==> src/rtl/dmem_arbiter.sv <==
// dmem_arbiter: shares the single-port 32x16 data memory between the core
// load/store port (C) and the loader/DMA port (D). One access at a time.
//
// Handshake: a port raises req with we/addr/wdata and keeps all of them stable
// until it sees its one-cycle gnt pulse. The pulse marks the cycle the access
// is issued. After that the port may drop or change req. Reads complete later
// with a one-cycle rvalid pulse. The read data stays in rdata until that
// port's next read completes.
module dmem_arbiter #(
  parameter int RD_LAT    = 1,    // cycles from access to valid mem_rdata (0..3)
  parameter bit FIXED_PRI = 1'b0  // 0: round-robin ties, 1: port C wins ties
) (
  input  logic        clk,
  input  logic        reset,
  input  logic        c_req,
  input  logic        c_we,
  input  logic [4:0]  c_addr,
  input  logic [15:0] c_wdata,
  output logic        c_gnt,
  output logic        c_rvalid,
  output logic [15:0] c_rdata,
  input  logic        d_req,
  input  logic        d_we,
  input  logic [4:0]  d_addr,
  input  logic [15:0] d_wdata,
  output logic        d_gnt,
  output logic        d_rvalid,
  output logic [15:0] d_rdata,
  output logic [4:0]  mem_addr,
  output logic [15:0] mem_wdata,
  output logic        mem_read,
  output logic        mem_write,
  input  logic [15:0] mem_rdata,
  output logic        busy
);

  typedef enum logic [1:0] {IDLE, ACCESS, WAIT, RESP} state_t;

  localparam logic PORT_C = 1'b0;
  localparam logic PORT_D = 1'b1;
  localparam int   WAIT_LOAD_INT = (RD_LAT > 0) ? RD_LAT - 1 : 0;
  localparam logic [1:0] WAIT_LOAD = 2'(WAIT_LOAD_INT);

  state_t      state;
  state_t      state_nx;
  logic        lat_we;
  logic [4:0]  lat_addr;
  logic [15:0] lat_wdata;
  logic        lat_port;
  logic        last_winner;
  logic [1:0]  wait_cnt;
  logic        pick_d;
  logic        sample_rd;

  // Arbitration: a lone requester wins; ties go by priority mode.
  always_comb begin
    pick_d = 1'b0;
    if (c_req && d_req) begin
      pick_d = FIXED_PRI ? 1'b0 : (last_winner == PORT_C);
    end else begin
      pick_d = d_req;
    end
  end

  // Next-state decode for the access sequence.
  always_comb begin
    state_nx = state;
    case (state)
      IDLE:    if (c_req || d_req) state_nx = ACCESS;
      ACCESS: begin
        if (lat_we)           state_nx = IDLE;
        else if (RD_LAT == 0) state_nx = RESP;
        else                  state_nx = WAIT;
      end
      WAIT:    if (wait_cnt == 2'd0) state_nx = RESP;
      RESP:    state_nx = IDLE;
      default: state_nx = IDLE;
    endcase
  end

  // State register.
  always_ff @(posedge clk or negedge reset) begin
    if (!reset) state <= IDLE;
    else        state <= state_nx;
  end

  // Latch the winning request when leaving IDLE.
  always_ff @(posedge clk or negedge reset) begin
    if (!reset) begin
      lat_we    <= 1'b0;
      lat_addr  <= 5'd0;
      lat_wdata <= 16'd0;
      lat_port  <= PORT_C;
    end else if (state == IDLE && (c_req || d_req)) begin
      lat_port  <= pick_d;
      lat_we    <= pick_d ? d_we    : c_we;
      lat_addr  <= pick_d ? d_addr  : c_addr;
      lat_wdata <= pick_d ? d_wdata : c_wdata;
    end
  end

  // Remember who was served last; reset to D so C takes the first tie.
  always_ff @(posedge clk or negedge reset) begin
    if (!reset)                last_winner <= PORT_D;
    else if (state == ACCESS)  last_winner <= lat_port;
  end

  // Read-latency counter: loads RD_LAT-1 in ACCESS, counts down to 0 in WAIT.
  always_ff @(posedge clk or negedge reset) begin
    if (!reset)                                  wait_cnt <= 2'd0;
    else if (state == ACCESS)                    wait_cnt <= WAIT_LOAD;
    else if (state == WAIT && wait_cnt != 2'd0)  wait_cnt <= wait_cnt - 2'd1;
  end

  assign sample_rd = !lat_we &&
                     (((RD_LAT == 0) && (state == ACCESS)) ||
                      ((RD_LAT != 0) && (state == WAIT) && (wait_cnt == 2'd0)));

  // Capture read data into the winner's holding register.
  always_ff @(posedge clk or negedge reset) begin
    if (!reset) begin
      c_rdata <= 16'd0;
      d_rdata <= 16'd0;
    end else if (sample_rd) begin
      if (lat_port == PORT_C) c_rdata <= mem_rdata;
      else                    d_rdata <= mem_rdata;
    end
  end

  // Outputs come only from state and the latch, so no req reaches mem_* combinationally.
  assign busy      = (state != IDLE);
  assign mem_addr  = (state == ACCESS || state == WAIT) ? lat_addr : 5'd0;
  assign mem_wdata = (state == ACCESS) ? lat_wdata : 16'd0;
  assign mem_write = (state == ACCESS) && lat_we;
  assign mem_read  = ((state == ACCESS) && !lat_we) || (state == WAIT);
  assign c_gnt     = (state == ACCESS) && (lat_port == PORT_C);
  assign d_gnt     = (state == ACCESS) && (lat_port == PORT_D);
  assign c_rvalid  = (state == RESP) && (lat_port == PORT_C);
  assign d_rvalid  = (state == RESP) && (lat_port == PORT_D);

endmodule
==> config.mk <==
export PLATFORM = asap7
export DESIGN_NAME = dmem_arbiter
export DESIGN_NICKNAME = d
export VERILOG_FILES = /design/src/rtl/dmem_arbiter.sv
export SDC_FILE = /design/constraint.sdc
export NUM_CORES = 1
export LEC_CHECK = 0
export BUFFER_PORTS_ARGS = -buffer_cell BUFx2_ASAP7_75t_R
export CORE_MARGIN = 1
export CORE_UTILIZATION = 55
export CORNER = BC
export CTS_CLUSTER_SIZE = 16
export DETAILED_ROUTE_END_ITERATION = 12
export PLACE_DENSITY = 0.9
export SYNTH_ARGS = -nofsm -noshare
export SYNTH_HDL_FRONTEND = slang
export SYNTH_SLANG_ARGS = --single-unit
export TNS_END_PERCENT = 30
==> constraint.sdc <==
# times in ps, capacitances in fF
create_clock -name clk -period 360 [get_ports clk]
set_input_delay 36 -clock clk [delete_from_list [all_inputs] [get_ports clk]]
set_output_delay 36 -clock clk [all_outputs]
set_load 1 [all_outputs]
---- Word level (Yosys, flattened, before mapping) ----
Index checks and enable logic that the tools add are counted.
word-level totals
  bits of input ports ..................... 64
  word-level logic and storage cells ...... 52
  flip-flop bits (word level) ............. 60
  output and inout bits ................... 60
operators by class
  mux-type cells .......................... 12
  reduce and logical (&&, ||, !) cells .... 23
  bitwise gates (word level) .............. 2
  equal/unequal tests ..................... 5
  add/sub/neg operators ................... 1
operators by type and width
  kind                                                                   number
  16-bit 2-to-1 mux                                                      2
  1-bit logical AND                                                      11
  2-bit 2-to-1 mux                                                       5
  5-bit 2-to-1 mux                                                       2
  2-bit case mux with 4 select lines                                     1
  2-bit AND reduction                                                    3
  2-bit nonzero test                                                     3
  2-bit equality test, second input constant                             2
  2-bit logical NOT                                                      2
  2-bit by 1-bit != test with 1-bit output, second input constant        2
  1-bit logical OR                                                       3
  2-bit by 1-bit equality test with 1-bit output, second input constant  1
  1-bit 2-to-1 mux                                                       2
  1-bit inverter                                                         2
  2-bit by 1-bit subtractor with 2-bit output, second input constant     1
  1-bit logical NOT                                                      1

---- Logic depth before layout (Yosys ltp) ----
Gate-level depths: netlist of run 1.
  depth after elaboration ................. 4
  mapped depth ............................ 7
  mapped depth without buffers ............ 4

---- Worst setup path after synthesis of run 1 ----
Ideal clock, no wire load.
  path type ............................... register to output
  from .................................... register state[0]
  to ...................................... output mem_wdata[10]
  stages on the path, launching flop included .. 6
  slack ................................... 185.8 ps
  arrival time ............................ 138.2 ps
  required time ........................... 324.0 ps
  buffers on the path ..................... 2
  path through ............................ DFFASRHQNx1 > BUFx6f > INVx1 > NAND2x2 > BUFx3 > NOR2x1
between the ends
  longest elaborated chain between the ends .. 2
RTL lines
  what                                            line  text
  start, declared                                 44    state_t state;
  start signal, assigned                          84    else state <= state_nx;
  2-bit by 1-bit equality test with 1-bit output  133   assign mem_wdata = (state == ACCESS) ? lat_wdata : 16'd0;
  16-bit 2-to-1 mux                               133
  end, declared                                   30    output logic [15:0] mem_wdata,
No other way between the ends.

---- Worst setup path in the final report of run 1 ----
  from .................................... register state[0]
  to ...................................... output mem_wdata[8]
The elaborated chain is that of the path after synthesis.

==> results.py, run 1 <==
metrics = {
    "status": {
        "status": "completed",
    },
    "yosys": {
        "synth_simple_gate_area_share_pct": 18.35,
        "synth_cells": 300,
        "ys_ff_latch": 60,
        "synth_compound_area_share_pct": 21.56,
        "synthFlopType": "DFFASRHQNx1",
        "ys.warnings.count": 1,
        "synth_comb_area_leader": "compound AO/OA/AOI/OAI gates",
        "ys_types": 23,
        "ys_seq_area_share_pct": 50.21,
        "synthAdderAreaFrac_pct": 0,
        "syn-cell-area_um2": 45.30,
        "synth_xor_xnor_area_share_pct": 0.3540,
        "syn_avg_cell_area_um2": 0.1510,
        "async_reset_ff_share_pct": 100.0,
    },
    "finish": {
        "stdcell_area_um2": 58.76,
        "area_growth_pct": 29.71,
        "final_nets": 543,
        "diodes": 0,
        "final_cell_mix": "BUFx2 (136), DFFASRHQNx1 (60), TIEHIx1 (60)",
        "multi_input_comb_area_um2": 18.25,
        "layout_commonest_cell": "BUFx2",
        "regArea_um2": 22.74,
        "drive_gt1_share_pct": 35.95,
        "fillCellCount": 437,
    },
    "die": {
        "ios": 124,
        "core_area_um2": 80.35,
        "die-area_um2": 122.7,
        "fp.dieW_um": 11.08,
        "rows": 33,
        "dieHeight_um": 11.08,
        "start_util_pct": 56.38,
    },
    "worst_setup_path": {
        "r2r_setup_slack_ps": 115,
        "cp_data_arrival_time_ps": 231,
        "worstPathMaxFanout": 19,
        "required_ps": 324,
        "r2r_start": "state[1]$_DFFE_PN0P_",
        "start_kind": "flip-flop",
        "crit_path_end_kind": "output pin",
        "path_class": "reg2out",
        "crit_start": "state[0]$_DFFE_PN0P_",
    },
    "drt": {
        "via_per_inst": 6.080,
        "routed_wl_um": 920,
        "wl_per_cell_um": 1.673,
        "vias": 3344,
        "ant_nets": 0,
        "firstDrtPassIters": 3,
        "drtIter0Drc": 93,
        "drcViolationCount": 0,
    },
    "timing": {
        "drv_slew": 0,
        "clock_skew_ps": 3.162,
        "fmax_mhz": 3741,
        "relSlewSlack_pct": 35.71,
        "setup_violations": 0,
        "period_minus_slack_ps": 267.3,
        "setup_tns_ps": 0,
        "fin_ws_ps": 92.71,
        "finalHoldViolCount": 0,
        "rsz0062_at_grt": "no",
        "tightest_slew_ps": 205.7,
        "fin_crit_sh_pct": 74.25,
    },
    "min_path": {
        "min_from": "mem_rdata[10]",
        "hold_class": "in2reg",
    },
    "clocking": {
        "cts_htree_levels": 3,
        "clk_pin_slew_ps": 23,
        "cts_buffer_depth": 2,
        "cts_buffers": 9,
        "tritoncts": "built",
        "cts.sinks": 60,
        "clockRootBuffer": "BUFx2",
        "worstSkewPairLatency_ps": 44,
    },
    "power": {
        "irDropWorstVdd_mv": 6.199,
        "p_leak_nw": 26.13,
        "p_per_area_mw_per_mm2": 24540,
    },
    "grt": {
        "grt_pass1_vias": 3287,
        "grt_pass1_wl_mm": 1.525,
        "grt_overflow_total": 0,
        "grtUsageTotal_pct": 9.589,
        "grt_max_degree": 61,
    },
    "place": {
        "pre_cts_ws_ps": 126.8,
        "io_buffers": 123,
        "gp_congestion": 0.5261,
        "hpwlAfterDp_um": 693.8,
        "post_dp_cell_area_um2": 56.45,
    },
    "run": {
        "drv_cap": 0,
    },
}
==> state kept, by name, indices dropped and copies added, names as in the netlist <==
signal       count
c_rdata         16
wait_cnt         2
last_winner      1
state            2
d_rdata         16
lat_we           1
lat_port         1
lat_wdata       16
lat_addr         5
==> stage by stage <==
stage | hold WS [ps] | power, mW | cells | utilization, %
CTS | 1.988 | 1.446 | 546 | 72.76
finish | 3.328 | 1.442 | 550 | 73.13
floorplan | 10.21 | 1.057 | 359 | -
global route | 0.02059 | 1.498 | 550 | 73.13
detailed placement | 39.81 | 1.226 | 530 | 70.26
global placement | 39.58 | 1.213 | 530 | 70.26
==> power breakdown <==
| part | internal, mW | switching, mW |
|---|---|---|
| Sequential | 0.436 | 0.121 |
| Clock | 0.134 | 0.0907 |
| Combinational | 0.336 | 0.324 |
| Total | 0.906 | 0.536 |
==> critical path, cell delays in order (launching register included) <==
cell and delay [ps]:
DFFASRHQNx1 69, INVx1 33, NAND2x2 48, NOR2x1 15
BUFx2 18
==> path summary, 6_finish.rpt <==
kind / to / depth (start not counted)
min reg2reg: lat_wdata[6]$_DFFE_PN0P_ / 1
max in group asynchronous: last_winner$_DFFE_PN1P_ / 1
min: c_rdata[10]$_DFFE_PN0P_ / 2
min in group asynchronous: c_rdata[11]$_DFFE_PN0P_ / 1
max: mem_wdata[8] / 4
max reg2reg: lat_we$_DFFE_PN0P_ / 5
==> what timing repair did <==
action	CTS	global route
endpoints found under the hold margin	0	4
setup buffers	0	0
hold buffers	0	4
resized for setup	0	0
==> logic make-up after synthesis <==
logic type	Yosys count
AOI/OAI and AO/OA	86
and+or+nand+nor	93
xor gates and xnor gates	1
buffers and inverters	59
other	1
DFF	60
==> routing by layer <==
layer / track usage [%] / vias up / wire [um] / part of all wire [%]
M4: 5.486 / 49 / 145 / 16
M1: - / 1262 / - / -
M2: 20.75 / 1764 / 309 / 34
M7: 0 / - / 0 / 0
M6: 0 / 0 / 0 / 0
M5: 3.720 / 0 / 43 / 4.7
M3: 17.69 / 269 / 421 / 46
==> cells in the mapped netlist (all sizes together) (2+ instances only) <==
cell        n  area [um2]
AND3        5      0.4374
INV        39       1.706
AOI21      22       2.566
OA211       2      0.2333
DFFASRHQN  60       22.74
NOR2       39       3.412
OR3         2      0.1750
NAND2      43       3.878
AO21       20       1.750
AOI22      21       3.062
BUF        20       2.566
OA21       20       2.041
==> area by class of cell <==
cell class              instances  share of cell area, %
multi-input cells             180                  31.07
clock buffers                  15                  3.300
repair buffers                129                  16.15
inverters                      39                  2.903
well taps                      66                  3.275
flip-flops and latches         60                  38.71
tie cells                      60                  4.467
clock inverters                 1                 0.1241
Power figures use the tool's default switching activity.
==> run 2: changes to the inputs <==
- ABC_AREA: not set -> 1
- CORE_UTILIZATION: 55 -> 48
- PLACE_DENSITY: 0.9 -> 0.81
- clock period: 360 -> 244 ps (I/O delays scaled with it)
==> run 2 against run 1 <==
Compared with the run above: the flow now finishes with violations (negative hold slack); utilization shrank 7.8 points; via count grew 19%; sequential power grew 31%; critical path depth grew 1; final area grew 25%; clock power grew 41%; global-route usage shrank 0.74 points; flip-flop and latch count is the same; clock-buffer cell count is the same; critical path type unchanged; largest cell class is now multi-input combinational cells; largest power group unchanged.
==> results.py, run 2 <==
metrics = {
    "yosys": {
        "synth.area.top_cells": "DFFASRHQNx1 (42%), OAI21x1 (16%), NOR2x1 (6.9%)",
        "synth_common_cells": "OAI21x1 (77), DFFASRHQNx1 (60), INVx1 (44)",
        "netlist.area_leader.share_pct": 41.63,
        "ys.warnings.count": 1,
        "syn_avg_cell_area_um2": 0.1501,
        "post-synth-top-count-cell": "OAI21x1",
        "ys_seq_area_share_pct": 41.63,
        "synthFlopType": "DFFASRHQNx1",
        "yosysTopAreaCell": "DFFASRHQNx1",
        "synth_cells": 364,
        "ys_ff_latch": 60,
        "syn-cell-area_um2": 54.63,
        "async_reset_ff_share_pct": 100.0,
        "ys_types": 23,
    },
    "grt": {
        "grt_max_degree": 36,
        "grt_pass1_wl_mm": 1.858,
        "grt_overflow_total": 0,
        "grtUsageTotal_pct": 8.846,
        "grt_pass1_vias": 3868,
    },
    "clocking": {
        "postCtsHoldBufs": 56,
        "cts_buffers": 9,
        "cts_resized": 0,
        "clockRootBuffer": "BUFx4",
        "tritoncts": "built",
        "cts.sinks": 60,
        "clk_pin_slew_ps": 14,
        "cts_buffer_depth": 2,
        "worstSkewPairLatency_ps": 45,
        "cts_htree_levels": 3,
        "cts_setup_buffers": 0,
    },
    "place": {
        "io_buffers": 123,
        "hpwlAfterDp_um": 808,
        "gp_congestion": 0.5164,
        "post_dp_cell_area_um2": 67.16,
        "pre_cts_ws_ps": 55.40,
    },
    "timing": {
        "drv_slew": 0,
        "setup_violations": 0,
        "clock_skew_ps": 2.039,
        "fmax_mhz": 4282,
        "fin_ws_ps": 10.48,
        "period_minus_slack_ps": 233.5,
        "tightest_slew_ps": 157.1,
        "fin_crit_sh_pct": 95.70,
        "relSlewSlack_pct": 50.89,
        "setup_tns_ps": 0,
        "finalHoldViolCount": 1,
        "rsz0062_at_grt": "no",
        "timing.hold.ws_ps": -0.8294,
    },
    "finish": {
        "diodes": 0,
        "stdcell_area_um2": 73.19,
        "layout_commonest_cell": "BUFx2",
        "final_cell_mix": "BUFx2 (182), OAI21x1 (77), DFFASRHQNx1 (60), TIEHIx1 (60), INVx1 (44)",
        "final_nets": 665,
        "drive_gt1_share_pct": 42.98,
        "top_regs": "c_rdata: 16 flops, d_rdata: 16 flops, lat_wdata: 16 flops",
        "area_growth_pct": 33.97,
        "final_core_util_pct": 65.34,
    },
    "worst_setup_path": {
        "path_delay_family": "buffers and inverters",
        "rr_worst_depth": 6,
        "required_ps": 220,
        "crit_path_end_kind": "output pin",
        "r2r_setup_slack_ps": 42,
        "start_kind": "flip-flop",
        "worstPathMaxFanout": 21,
        "crit_chain": "INVx4, NAND2x1, BUFx3, NOR2x1, BUFx2",
        "crit_buf_inv": 3,
        "cp_slowest_cell": "DFFASRHQNx1",
        "path_class": "reg2out",
        "timing.rr.end": "lat_wdata[4]$_DFFE_PN0P_",
        "cpPeakStageDelay_ps": 60,
        "r2r_start": "state[1]$_DFFE_PN0P_",
        "cp_data_arrival_time_ps": 209,
    },
    "drt": {
        "wl_per_cell_um": 1.612,
        "firstDrtPassIters": 3,
        "ant_nets": 0,
        "drtIter0Drc": 82,
        "vias": 3966,
        "via_per_inst": 5.807,
        "routed_wl_mm": 1.101,
        "drcViolationCount": 0,
    },
    "die": {
        "rows": 39,
        "start_util_pct": 48.77,
        "die-area_um2": 160.5,
        "core_area_um2": 112.0,
        "ios": 124,
        "fp.dieW_um": 12.67,
        "dieHeight_um": 12.67,
    },
    "power": {
        "totalPowerFinal_mw": 2.514,
        "p_leak_nw": 35.65,
        "irDropWorstVdd_mv": 12.63,
        "p_per_area_mw_per_mm2": 34350,
    },
    "run": {
        "drv_cap": 0,
    },
    "status": {
        "violations": "negative hold slack",
        "status": "finished with violations",
    },
    "min_path": {
        "hold_class": "in2async",
    },
}
## run 2: cell count changes after synthesis, sizes merged, moves of 2 or more
cell / before / now
NAND3: 0 / 33
INV: 39 / 48
OR3: 2 / 0
OAI21: 1 / 77
BUF: 20 / 24
OA21: 20 / 4
AO21: 20 / 3
AOI22: 21 / 0
NOR2: 39 / 45
AOI21: 22 / 2
AND2: 1 / 5
OR2: 1 / 16
AND3: 5 / 2
## run 2: cell type report
class                   instances  area, um2
repair buffers                191      14.32
clock buffers                  15      1.881
inverters                      48      2.216
well taps                      78      2.274
fillers                       559      38.83
multi-input cells             231      27.13
tie cells                      60      2.624
flip-flops and latches         60      22.74
## run 2: how the worst max path moves through the flow
stage	from	to	slack, ps	cells past startpoint
2_1_floorplan	state[0]$_DFFE_PN0P_	c_rdata[15]$_DFFE_PN0P_	76	6
3_3_place_gp	state[0]$_DFFE_PN0P_	c_rdata[4]$_DFFE_PN0P_	59	7
3_5_place_dp	state[0]$_DFFE_PN0P_	c_rdata[1]$_DFFE_PN0P_	55	7
4_1_cts	lat_port$_DFFE_PN0P_	d_gnt	8	3
5_1_grt	state[0]$_DFFE_PN0P_	d_gnt	1	5
6_report	state[0]$_DFFE_PN0P_	d_gnt	10	5
## run 2: cells by family after synthesis
logic type | synth area share [%]
simple gates | 31.36
compound gates | 18.31
buf+inv | 8.620
flops | 41.63
other cells | 0.08006
## run 2: power breakdown
| part | switching [mW] | internal [mW] |
|---|---|---|
| sequential | 0.0935 | 0.638 |
| clock | 0.127 | 0.189 |
| combinational | 0.852 | 0.614 |
## run 2: metal layers
metal	wire, um	track usage [%]	vias up
M7	0	0	-
M6	0	0	0
M5	35	2.535	0
M3	545	17.50	249
M2	384	19.09	2120
M4	137	4.466	48
M1	-	-	1549
## run 2: per-stage QoR
| step | instances | hold WS [ps] |
|---|---|---|
| 2_1_floorplan | 423 | -1.392 |
| 3_3_place_gp | 611 | 37.97 |
| 3_5_place_dp | 611 | 38.13 |
| 4_1_cts | 682 | 0.3336 |
| 5_1_grt | 683 | 0.2179 |
| 6_report | 683 | -0.8294 |
==> run 3: changes to the inputs <==
==> constraint.sdc (replaced) <==
# times in ps, capacitances in fF
create_clock -name clk -period 244 [get_ports clk]
set_input_delay 48.8 -clock clk [delete_from_list [all_inputs] [get_ports clk]]
set_output_delay 48.8 -clock clk [all_outputs]
set_load 1 [all_outputs]
==> run 3 against run 2 <==
Compared with the run above: highest routed layer unchanged; wire length decreased by 3.3%; the flow now finishes without violations; global-route usage decreased by 0.50 points; first-iteration DRC count decreased by 46%; final area decreased by 4.8%.
==> results.py, run 3 (same netlist as run 2, synthesis figures left out) <==
metrics = {
    "drt": {
        "wl_per_cell_um": 1.682,
        "wl_m2_um": 394,
        "drcViolationCount": 0,
        "wl_m3_um": 497,
        "firstDrtPassIters": 2,
        "wl_m4_um": 128,
        "routed_wl_mm": 1.065,
        "ant_nets": 0,
        "drtIter0Drc": 44,
        "via_per_inst": 5.973,
        "vias": 3781,
    },
    "finish": {
        "layout_commonest_cell": "BUFx2",
        "multi_input_comb_area_um2": 27.25,
        "area_growth_pct": 27.52,
        "fillCellCount": 585,
        "regArea_um2": 22.74,
        "top_regs": "c_rdata: 16 flops, d_rdata: 16 flops, lat_wdata: 16 flops",
        "diodes": 0,
        "final_cell_mix": "BUFx2 (125), OAI21x1 (77), DFFASRHQNx1 (60), TIEHIx1 (60), INVx1 (44)",
        "drive_gt1_share_pct": 38.20,
        "final_nets": 615,
    },
    "power": {
        "p_leak_nw": 33.89,
        "pwr-share-comb_pct": 57.7,
        "p_seq_share_pct": 30.5,
        "power.internal_mw": 1.346,
        "netSwitchingPower_mw": 1.054,
        "irDropWorstVdd_mv": 13.69,
        "p_clk_share_pct": 11.8,
        "p_per_area_mw_per_mm2": 34440,
        "p_sw_share_pct": 43.92,
    },
    "timing": {
        "relSlewSlack_pct": 56.64,
        "clock_skew_ps": 2.964,
        "setup_tns_ps": 0,
        "setup_violations": 0,
        "fin_crit_sh_pct": 97.50,
        "period_minus_slack_ps": 237.9,
        "fmax_mhz": 4204,
        "drv_slew": 0,
        "tightest_slew_ps": 138.7,
        "timing.hold.ws_ps": 11.82,
        "rsz0062_at_grt": "no",
        "finalHoldViolCount": 0,
        "fin_ws_ps": 6.107,
    },
    "die": {
        "rows": 39,
        "ios": 124,
        "fp.dieW_um": 12.67,
        "die-area_um2": 160.5,
        "core_area_um2": 112.0,
        "start_util_pct": 48.77,
        "dieHeight_um": 12.67,
    },
    "clocking": {
        "tritoncts": "built",
        "clk_pin_slew_ps": 15,
        "cts_buffer_depth": 2,
        "cts.sinks": 60,
        "cts_buffers": 9,
        "worstSkewPairLatency_ps": 45,
        "cts_htree_levels": 3,
        "clockRootBuffer": "BUFx4",
    },
    "worst_setup_path": {
        "crit_start": "state[1]$_DFFE_PN0P_",
        "cp_data_arrival_time_ps": 189,
        "timing.rr.end": "lat_addr[2]$_DFFE_PN0P_",
        "start_kind": "flip-flop",
        "path_class": "reg2out",
        "worstPathMaxFanout": 18,
        "required_ps": 195,
        "crit_path_end_kind": "output pin",
        "r2r_setup_slack_ps": 45,
        "r2r_start": "state[0]$_DFFE_PN0P_",
        "rr_worst_depth": 8,
    },
    "grt": {
        "grt_max_degree": 33,
        "grt_pass1_vias": 3655,
        "grt_pass1_wl_mm": 1.736,
        "grt_overflow_total": 0,
        "grtUsageTotal_pct": 8.344,
    },
    "place": {
        "gp_congestion": 0.5275,
        "pre_cts_ws_ps": 38.29,
        "hpwlAfterDp_um": 836.1,
        "io_buffers": 123,
    },
    "min_path": {
        "hold_class": "in2async",
    },
    "run": {
        "drv_cap": 0,
    },
    "status": {
        "status": "completed",
    },
}
## run 3: cell types whose count changed in the layout (fill, tap and decap cells not counted)
| cell | delta |
|---|---|
| BUFx12 | -2 |
| BUFx2 | -57 |
| BUFx3 | +5 |
| BUFx6f | +2 |
| BUFx8 | +1 |
| INVx3 | +1 |
| NAND2x1 | -2 |
| NAND2x2 | +2 |
## run 3: final cells by class
| type | count | share of cell area (%) |
|---|---|---|
| clock inverter | 1 | 0.1046 |
| tap | 78 | 3.265 |
| inverter | 48 | 3.181 |
| tie | 60 | 3.767 |
| clock buffer | 14 | 2.281 |
| multi-input combinational | 231 | 39.12 |
| timing repair buffer | 141 | 15.63 |
| sequential | 60 | 32.65 |
## run 3: layer usage
metal | up-vias | GRT usage, % | share of wire (%)
M7 | - | 0 | 0
M4 | 57 | 4.123 | 12
M1 | 1448 | - | -
M6 | 0 | 0 | 0
M2 | 2046 | 18.51 | 37
M5 | 0 | 3.245 | 4.1
M3 | 230 | 15.51 | 47
## run 3: through the flow
| stage | cell area, um2 | total power [mW] | cells | utilization, % |
|---|---|---|---|---|
| 6_report | 69.66 | 2.399 | 633 | 62.19 |
| 3_5_place_dp | 67.62 | 2.117 | 615 | 60.37 |
| 4_1_cts | 69.52 | 2.408 | 632 | 62.06 |
| 5_1_grt | 69.66 | 2.498 | 633 | 62.19 |
| 3_3_place_gp | 67.62 | 2.098 | 615 | 60.37 |
| 2_1_floorplan | 57.21 | 1.825 | 423 | - |
## run 3: power groups by stage
stage	combinational [mW]	sequential [mW]	clock (mW)
2_1_floorplan	1.09	0.730	0
3_3_place_gp	1.35	0.746	0
3_5_place_dp	1.37	0.746	0
4_1_cts	1.39	0.733	0.284
5_1_grt	1.46	0.743	0.298
6_report	1.39	0.732	0.282
## run 3: how the worst max path moves through the flow
stage	end	slack [ps]	depth (start not counted)
after CTS	mem_addr[0]	5	6
after global routing	d_gnt	1	4
after global placement	mem_read	40	5
final	d_gnt	6	4
after floorplan	mem_addr[0]	63	5
after detailed placement	mem_read	38	5
## run 3: what timing repair did
action                     4_1_cts  5_1_grt
hold buffers                     0        0
setup buffers                    2        1
setup endpoints to repair       23        6
pin swaps                        0        1
resized for setup                1        1
## run 3: worst max-delay path: stages, from the launching register on
cell         delay (ps)
DFFASRHQNx1          58
NAND2x2              24
BUFx6f               21
NOR2x1               15
BUFx2                18
